`src/rtl/gf2m_multi_square.sv`:
```
// Repeated squaring engine over GF(2^M) with trinomial x^M + x^K + 1: result = a^(2^n),
// performing up to P squarings per clock with a start/busy/done handshake.
module gf2m_multi_square #(
    parameter int M   = 233,
    parameter int K   = 74,
    parameter int N_W = 8,
    parameter int P   = 1
) (
    input  logic           clk,
    input  logic           rst_n,
    input  logic           start,
    input  logic [N_W-1:0] n,
    input  logic [M-1:0]   a,
    output logic           busy,
    output logic           done,
    output logic [M-1:0]   result
);

    typedef enum logic {
        S_IDLE = 1'b0,
        S_RUN  = 1'b1
    } state_t;

    state_t         state_q, state_d;
    logic [M-1:0]   acc_q, acc_d;
    logic [M-1:0]   result_q, result_d;
    logic [N_W-1:0] rem_q, rem_d;
    logic           done_q, done_d;

    logic [M-1:0]   sq_stage [0:P];
    logic [N_W-1:0] step;
    logic [M-1:0]   sq_sel;

    // Spread bit i to 2i, then fold x^M = x^K + 1 from the top down so that bits
    // produced by an earlier fold are themselves folded when still >= M.
    function automatic logic [M-1:0] gf_sq(input logic [M-1:0] x);
        logic [2*M-2:0] w;
        w = '0;
        for (int i = 0; i < M; i++) begin
            w[2*i] = x[i];
        end
        for (int i = 2*M-2; i >= M; i--) begin
            w[i-M+K] = w[i-M+K] ^ w[i];
            w[i-M]   = w[i-M] ^ w[i];
        end
        return w[M-1:0];
    endfunction

    assign sq_stage[0] = acc_q;

    generate
        for (genvar gi = 1; gi <= P; gi++) begin : g_stage
            assign sq_stage[gi] = gf_sq(sq_stage[gi-1]);
        end
    endgenerate

    // The last step of a job may need fewer than P squarings.
    always_comb begin
        step   = (rem_q < N_W'(P)) ? rem_q : N_W'(P);
        sq_sel = sq_stage[0];
        for (int j = 1; j <= P; j++) begin
            if (step == N_W'(j)) begin
                sq_sel = sq_stage[j];
            end
        end
    end

    always_comb begin
        state_d  = state_q;
        acc_d    = acc_q;
        rem_d    = rem_q;
        result_d = result_q;
        done_d   = 1'b0;
        case (state_q)
            S_IDLE: begin
                if (start) begin
                    if (n == '0) begin
                        result_d = a;
                        done_d   = 1'b1;
                    end else begin
                        acc_d   = a;
                        rem_d   = n;
                        state_d = S_RUN;
                    end
                end
            end
            S_RUN: begin
                acc_d = sq_sel;
                rem_d = rem_q - step;
                if (rem_q == step) begin
                    result_d = sq_sel;
                    done_d   = 1'b1;
                    state_d  = S_IDLE;
                end
            end
            default: state_d = S_IDLE;
        endcase
    end

    always_ff @(posedge clk or negedge rst_n) begin
        if (!rst_n) begin
            state_q  <= S_IDLE;
            acc_q    <= '0;
            rem_q    <= '0;
            result_q <= '0;
            done_q   <= 1'b0;
        end else begin
            state_q  <= state_d;
            acc_q    <= acc_d;
            rem_q    <= rem_d;
            result_q <= result_d;
            done_q   <= done_d;
        end
    end

    assign busy   = (state_q == S_RUN);
    assign done   = done_q;
    assign result = result_q;

endmodule

```
`config.mk`:
```
export PLATFORM = ihp-sg13g2
export DESIGN_NAME = gf2m_multi_square
export DESIGN_NICKNAME = d
export VERILOG_FILES = /design/src/rtl/gf2m_multi_square.sv
export SDC_FILE = /design/constraint.sdc
export NUM_CORES = 1
export LEC_CHECK = 0
export BUFFER_PORTS_ARGS = -buffer_cell sg13g2_buf_2
export CORE_MARGIN = 20
export CORE_UTILIZATION = 40
export DETAILED_ROUTE_END_ITERATION = 8
export PLACE_DENSITY = 0.58
export SETUP_SLACK_MARGIN = 0.4
export SLEW_MARGIN = 30
export SYNTH_ARGS = -nofsm -noshare
export SYNTH_HDL_FRONTEND = slang
export SYNTH_SLANG_ARGS = --single-unit
```
`constraint.sdc`:
```
create_clock -name clk -period 4.1 [get_ports clk]
set_clock_uncertainty 0.1 [all_clocks]
set_input_delay 0.82 -clock clk [delete_from_list [all_inputs] [get_ports clk]]
set_output_delay 0.82 -clock clk [all_outputs]
set_load 0.05 [all_outputs]
```
# [After elaboration in Yosys (flattened, before gate mapping)]
# Index checks and enable logic that the tools add are counted.
[totals] register_bits=476 input_bits=244 wordCells=190
[op_classes] addsub=1 order_cmp=1 eq_ne=6 n_mux=20 bitwise_logic=154 n_reduce_logical=3
[ops] cell="$mux 233" count=6
[ops] cell="$pmux 233 s2" count=2
[ops] cell="$xor 1x1->1" count=153
[ops] cell="$mux 8" count=3
[ops] cell="$pmux 8 s2" count=1
[ops] cell="$eq 8x1->1 const B" count=1
[ops] cell="$eq 8x8->1" count=1
[ops] cell="$logic_not 8->1" count=1
[ops] cell="$lt 8x1->1 const B" count=1
[ops] cell="$sub 8x8->8" count=1
[ops] cell="$mux 1" count=6
[ops] cell="$ne 2x2->1 const B" count=3
[ops] cell="$pmux 1 s2" count=2
[ops] cell="$reduce_and 3->1" count=1
[ops] cell="$ne 2x1->1 const B" count=1
[ops] cell="$reduce_and 2->1" count=1
[ops] cell="$not 1->1" count=1

# [Longest topological paths before layout]
# Gate-level depths: netlist of the first run.
[logic_depth] ltp_word=6 depth_mapped=10

# [Least setup slack after synthesis of the first run]
# No wires, ideal clock.
[synth_path] path_kind="in2reg" start="input n[5]" end="register acc_q[198]" t_arrival_ns=1.643 required_ns=3.878 slack_ns=2.235 path_stages=7 n_path_buf=3 cell_sequence="nor4_1 > nand3_1 > o21ai_1 > buf_2 > buf_2 > buf_2 > mux2_1"
[synth_between] elab_chain_len=3
[synth_rtl] element="from (decl)" line_no="12" rtl="input logic [N_W-1:0] n,"
[synth_rtl] element="$logic_not 8->1" line_no="77" rtl="if (n == '0) begin"
[synth_rtl] element="$ne 2x2->1 (no source line)"
[synth_rtl] element="$reduce_and 2->1 (no source line)"
[synth_rtl] element="to (signal assigned)" line_no="103" rtl="acc_q <= '0;"
[synth_rtl] element="to (signal assigned)" line_no="109" rtl="acc_q <= acc_d;"
[synth_rtl] element="to (decl)" line_no="25" rtl="logic [M-1:0] acc_q, acc_d;"
# No other way between the ends.
# A chain may end at the register's enable or synchronous reset.

# [Worst setup path after layout of the first run]
[layout_path] start="register rem_q[2]" end="register acc_q[67]"
[layout_between] elab_chain_len=5
[layout_rtl] element="from (decl)" line_no="27" rtl="logic [N_W-1:0] rem_q, rem_d;"
[layout_rtl] element="from (signal assigned)" line_no="110" rtl="rem_q <= rem_d;"
[layout_rtl] element="$lt 8x1->1" line_no="59" rtl="step = (rem_q < N_W'(P)) ? rem_q : N_W'(P);"
[layout_rtl] element="$mux 8 *" line_no="59"
[layout_rtl] element="$eq 8x1->1 *" line_no="62" rtl="if (step == N_W'(j)) begin"
[layout_rtl] element="$mux 233 *" line_no="62"
[layout_rtl] element="$pmux 233 s2 *" line_no="74" rtl="case (state_q)"
# Mark *: on every way between the ends. The rest lies on a longest branch, timed or not.

==> summary.txt, run 1 <==
Status
  – Status: complete, but fails checks
  – Violated checks: max-fanout violations

CTS
  – TritonCTS Buffers: 77
  – CTS tree: done
  – Number of H-tree levels: 4
  – Clk buf depth: 3
  – PostCTS Resize Cnt: 0
  – Clock root buffer master: buf_16
  – Register clock-pin slew on the reported worst setup and hold paths: 0.02 ns
  – CTS Sinks: 476
  – Hold Buf Count CTS: 0
  – Setup bufs post-CTS: 0
  – Skew-Pair Late Insertion Delay: 0.34 ns

Detailed routing
  – Drt wl/cell: 51.9 µm
  – Via count: 15,900
  – DR DRC count: 0
  – Routed Antenna Nets: 0
  – Via-to-Cell Ratio: 6.56
  – Routed WL: 126 mm
  – First-pass DRT Iterations: 4
  – Drt first-iter violations: 676

Critical path
  – Critical Path RT: 4.21 ns
  – Crit path largest cell delay: 0.69 ns
  – Startpoint types: flip-flop
  – Most Frequent Cell on Critical Path: mux2_1
  – Top Family by Delay on Critical Path: simple AND/OR/NAND/NOR gates
  – Critical path class: flip-flop to flip-flop
  – Buf/Inv on CP: 2
  – Worst setup EP type: flip-flop
  – Crit path DAT: 2.77 ns
  – CP max FO: 8
  – Slowest cell on crit path: nor2_1
  – Critical path cell sequence: or4_1 > nor2_1 > buf_2 > buf_1 > mux2_1 > mux2_1 > mux2_1

Synth
  – Register area share after synthesis: 51.0%
  – Synth Area per Inst: 25.1 µm²
  – Mapped Area: 0.0457 mm²
  – Synth Warn #: 1
  – #FFs+latches synth: 476
  – Mapped Cells: 1,822
  – Synth cell types: 29
  – Synth area leader: dfrbpq_1
  – Area contributors post-synth: dfrbpq_1, mux2_1, xor2_1, buf_1, buf_16
  – Share of the synthesized area in the top cell type: 51.0%
  – Ys flop type: dfrbpq_1
  – Syn Nets: 2,066

Die
  – Core area: 0.112 mm²
  – DIE HEIGHT: 378 µm
  – Initial Util: 40.7%
  – I/O pin count: 479
  – Cell Rows: 88
  – Die footprint: 0.143 mm²
  – Tap cells: 0
  – Die X: 378 µm

Pwr
  – Internal power: 18.2 mW
  – P_sw: 8.66 mW
  – Leak pwr: 4130 nW
  – Comb power frac: 40.3%
  – Clock power frac: 16.2%
  – Flop pwr share: 43.5%
  – Power density cells: 508 mW/mm²
  – Worst VDD drop: 7.33 mV
  – Final Power: 26.8 mW
  – Switch share: 32.3%

Cells and area
  – Fin util: 47.1%
  – ANT cells: 0
  – Share of layout cells above drive strength 1: 23.8%
  – Design area: 0.0528 mm²
  – Most frequent cells in the layout: mux2_1, buf_2, dfrbpq_1
  – Commonest non-fill, non-tap cell in the layout: mux2_1
  – Layout area overhead: 15.6%
  – Fin nets: 2,666
  – Layout Cells excl Fill: 2,425

Timing
  – Sum Neg Setup Slack: 0 ns
  – Crit share post-route: 64.9%
  – Worst slew pin tran: 1.04 ns
  – Slew margin rel.: 58.6%
  – Fin. Hold Viols: 0
  – Max frequency: 376 MHz
  – Hold WS: 0.212 ns
  – Unrepaired setup endpoints after global routing: false
  – Final Setup Violations: 0
  – Tmin final: 2.66 ns
  – Fin. max-slew vios: 0
  – PnR worst setup slack: 1.44 ns
  – Max-fanout violation count: 1

GRT
  – Initial antenna violation count: 0
  – First-pass GRT wire length: 171 mm
  – Total grt overflow: 0
  – Vias in the first global route: 18,000
  – GRT Total Usage: 11.2%
  – Pin count of the biggest net entering global routing: 17

Flow run
  – Maxcap violations: 0

Placement
  – Post-Place Cells: 2,343
  – Detailed placement HPWL: 104 mm
  – Pre-CTS setup slack: 1.16 ns
  – Final GP Congestion: 0.602
  – Port Buf Inserts: 478
  – Area after DPL: 0.0492 mm²

Min path
  – Hold Crit Class: flip-flop to flip-flop
## worst reg2reg max path: cells and delay by family (launching register included)
kind	cells	stage delay, ns
buffers and inverters	2	0.71
muxes	3	0.52
and+or+nand+nor	2	0.97
DFF	1	0.22
## cell usage after synthesis (2+ instances only)
cell,number
a21oi_1,2
a22oi_1,9
and2_1,2
buf_1,107
buf_16,17
buf_2,32
buf_4,15
buf_8,27
dfrbpq_1,476
inv_1,2
mux2_1,928
nand2_1,6
nor2_1,12
nor3_1,2
nor4_1,2
o21ai_1,18
or4_1,2
xnor2_1,2
xor2_1,151
## power by group through the flow
stage	Combinational [mW]	Clock [mW]	Sequential, mW
floorplan	6.96	0	12.4
global placement	10.8	0	11.7
detailed placement	10.8	0	11.8
CTS	10.9	4.37	11.7
global route	11.5	4.53	12.0
finish	10.8	4.35	11.7
## logic make-up (layout without fill, tap and decap cells)
logic type      after synthesis  in the layout  share of synthesized area (%)
compound gates               30             30                          0.638
simple gates                 35             35                          0.715
buf+inv                     200            803                           5.92
flops                       476            476                           51.0
mux                         928            928                           36.8
xor+xnor                    153            153                           4.86
## flip-flops by register name, indices dropped and copies added (netlist names)
name	count
rem_q	8
result	233
done	1
acc_q	233
busy	1
## worst paths after layout
kind / startpoint / endpoint / slack, ns / cells past startpoint
min in group asynchronous: rst_n / acc_q[49]$_DFFE_PN0P_ / 0.82 / 2
worst min register to register: result[132]$_DFFE_PN0P_ / result[132]$_DFFE_PN0P_ / 0.21 / 1
max in group asynchronous: rst_n / acc_q[212]$_DFFE_PN0P_ / 2.10 / 6
worst max register to register: rem_q[2]$_DFFE_PN0P_ / acc_q[67]$_DFFE_PN0P_ / 1.44 / 7
worst min-delay path: result[132]$_DFFE_PN0P_ / result[132]$_DFFE_PN0P_ / 0.21 / 1
worst max-delay path: rem_q[2]$_DFFE_PN0P_ / acc_q[67]$_DFFE_PN0P_ / 1.44 / 7
## metal layers
layer	routed length [µm]	track usage, %	up-vias
Metal1	-	-	8017
Metal2	64100	25.7	7743
Metal3	60600	19.7	156
Metal4	1130	0.0676	4
Metal5	10	0	-
## layout make-up
| cell class | count | area (µm²) |
|---|---|---|
| Clock buffer | 81 | 3670 |
| Multi-Input combinational cell | 1146 | 19700 |
| Inverter | 2 | 10.9 |
| Sequential cell | 476 | 23300 |
| Timing Repair Buffer | 719 | 6150 |
| Clock inverter | 1 | 10.9 |
| Fill cell | 6236 | 59400 |
(Power assumes the default switching activity.)
==> run 2, diff against run 1 <==
--- a/config.mk
+++ b/config.mk
@@ -9,7 +9,7 @@
 export CORE_MARGIN = 20
 export CORE_UTILIZATION = 40
 export DETAILED_ROUTE_END_ITERATION = 8
-export PLACE_DENSITY = 0.58
+export PLACE_DENSITY = 0.6
 export SETUP_SLACK_MARGIN = 0.4
 export SLEW_MARGIN = 30
 export SYNTH_ARGS = -nofsm -noshare
==> constraint.sdc (replaced) <==
create_clock -name clk -period 2.2 [get_ports clk]
set_clock_uncertainty 0.1 [all_clocks]
set_input_delay 0.44 -clock clk [delete_from_list [all_inputs] [get_ports clk]]
set_output_delay 0.44 -clock clk [all_outputs]
set_load 0.05 [all_outputs]
==> summary.txt, run 2 (same netlist as run 1, synthesis figures left out) <==
Timing
  – Max frequency: 568 MHz
  – Worst slew pin tran: 0.361 ns
  – Tmin final: 1.76 ns
  – Crit share post-route: 80.0%
  – Unrepaired setup endpoints after global routing: true
  – Final Setup Violations: 0
  – PnR worst setup slack: 0.441 ns
  – Fin. Hold Viols: 0
  – Slew margin rel.: 85.6%
  – Sum Neg Setup Slack: 0 ns
  – Max-fanout violation count: 1
  – Fin. max-slew vios: 0

Die
  – I/O pin count: 479
  – Tap cells: 0
  – Die footprint: 0.143 mm²
  – Die X: 378 µm
  – Cell Rows: 88
  – Core area: 0.112 mm²
  – Initial Util: 40.7%
  – DIE HEIGHT: 378 µm

Critical path
  – Worst setup EP type: flip-flop
  – Crit path DAT: 1.88 ns
  – Critical path class: flip-flop to flip-flop
  – Internal reg-to-reg setup slack: 0.44 ns
  – CP max FO: 4
  – Critical Path RT: 2.32 ns
  – Startpoint types: flip-flop

Cells and area
  – Fillers: 6,181
  – Fin nets: 2,732
  – Commonest non-fill, non-tap cell in the layout: mux2_1
  – Share of layout cells above drive strength 1: 27.3%
  – Register area: 0.0233 mm²
  – Layout area overhead: 17.9%
  – Multi-input gate area: 0.0197 mm²
  – ANT cells: 0
  – Most frequent cells in the layout: mux2_1, buf_2, dfrbpq_1

Pwr
  – Power density cells: 934 mW/mm²
  – Final Power: 50.3 mW
  – Leak pwr: 4090 nW
  – Worst VDD drop: 27.5 mV

Detailed routing
  – Via count: 16,200
  – DR DRC count: 0
  – Via-to-Cell Ratio: 6.50
  – Routed Antenna Nets: 0
  – Routed WL: 126 mm
  – Drt wl/cell: 50.6 µm
  – First-pass DRT Iterations: 4
  – Drt first-iter violations: 657

CTS
  – CTS Sinks: 476
  – Number of H-tree levels: 4
  – TritonCTS Buffers: 77
  – Hold Buf Count CTS: 0
  – Clock root buffer master: buf_16
  – Skew-Pair Late Insertion Delay: 0.34 ns
  – Clk buf depth: 3
  – Register clock-pin slew on the reported worst setup and hold paths: 0.02 ns
  – CTS tree: done

Placement
  – Final GP Congestion: 0.610
  – Port Buf Inserts: 478
  – Detailed placement HPWL: 105 mm
  – Pre-CTS setup slack: 0.00852 ns

Flow run
  – Maxcap violations: 0

Min path
  – Hold Crit Class: input pin to flip-flop

GRT
  – GRT Total Usage: 11.2%
  – Vias in the first global route: 18,200
  – Total grt overflow: 0
  – GR Util Metal3: 19.5%
  – Pin count of the biggest net entering global routing: 17
  – First-pass GRT wire length: 172 mm
  – Grt Metal2 use: 25.9%
  – Grt Metal4 use: 0.0765%
  – Initial antenna violation count: 0
  – GR peak layer: Metal2

Status
  – Violated checks: max-fanout violations
  – Status: complete, but fails checks
==> run 2: cell types whose count changed in the layout (fill, tap and decap cells not counted), sizes merged <==
| cell | delta |
|---|---|
| buf | +66 |
==> run 2: worst paths after layout <==
check	startpoint	endpoint	cells past startpoint
worst max-delay path	rem_q[7]$_DFFE_PN0P_	result[0]$_DFFE_PN0P_	12
worst max register to register	rem_q[7]$_DFFE_PN0P_	result[0]$_DFFE_PN0P_	12
min in group asynchronous	rst_n	result[90]$_DFFE_PN0P_	2
worst min-delay path	n[7]	rem_q[7]$_DFFE_PN0P_	3
max in group asynchronous	rst_n	result[218]$_DFFE_PN0P_	4
worst min register to register	result[151]$_DFFE_PN0P_	result[151]$_DFFE_PN0P_	1
==> run 2: power breakdown <==
part	total [mW]	internal, mW	switching (mW)
sequential	21.8	18.3	3.53
clock	8.10	5.35	2.75
combinational	20.4	10.5	9.93
total	50.3	34.1	16.2
==> run 2: routing by layer <==
| metal | wire length, µm | share of wire [%] |
|---|---|---|
| Metal2 | 65000 | 51 |
| Metal4 | 1030 | 0.81 |
| Metal5 | 52 | 0.041 |
| Metal3 | 60100 | 48 |
==> run 2: layout make-up <==
class                      count  share of cell area [%]
timing repair buffer         785                    13.4
sequential                   476                    43.3
clock inverter                 1                  0.0202
clock buffer                  81                    6.82
multi-input combinational   1146                    36.5
inverter                       2                  0.0202
==> run 2: per-stage QoR <==
step | hold WS, ns | instances | util (%) | area [µm²]
after floorplan | 0.209 | 1822 | - | 45700
after global placement | 0.208 | 2389 | 44.4 | 49800
after detailed placement | 0.209 | 2390 | 44.4 | 49800
after CTS | 0.128 | 2475 | 47.8 | 53600
after global routing | 0.135 | 2491 | 48.0 | 53900
final | 0.198 | 2491 | 48.0 | 53900
==> run 2: worst max-delay path, stage by stage, from the launching register on <==
cell and delay [ns]:
dfrbpq_1 0.20, or4_1 0.27, buf_1 0.09, buf_1 0.07
buf_1 0.06, buf_1 0.07, buf_1 0.07, buf_1 0.06
buf_1 0.07, o21ai_1 0.19, xnor2_1 0.14, mux2_1 0.15
mux2_1 0.11
==> run 2: repair_timing <==
item	in CTS	in global routing
setup endpoints to repair	366	247
cloned	0	0
pin swaps	2	1
setup buffers	3	16
gates resized for setup	19	30
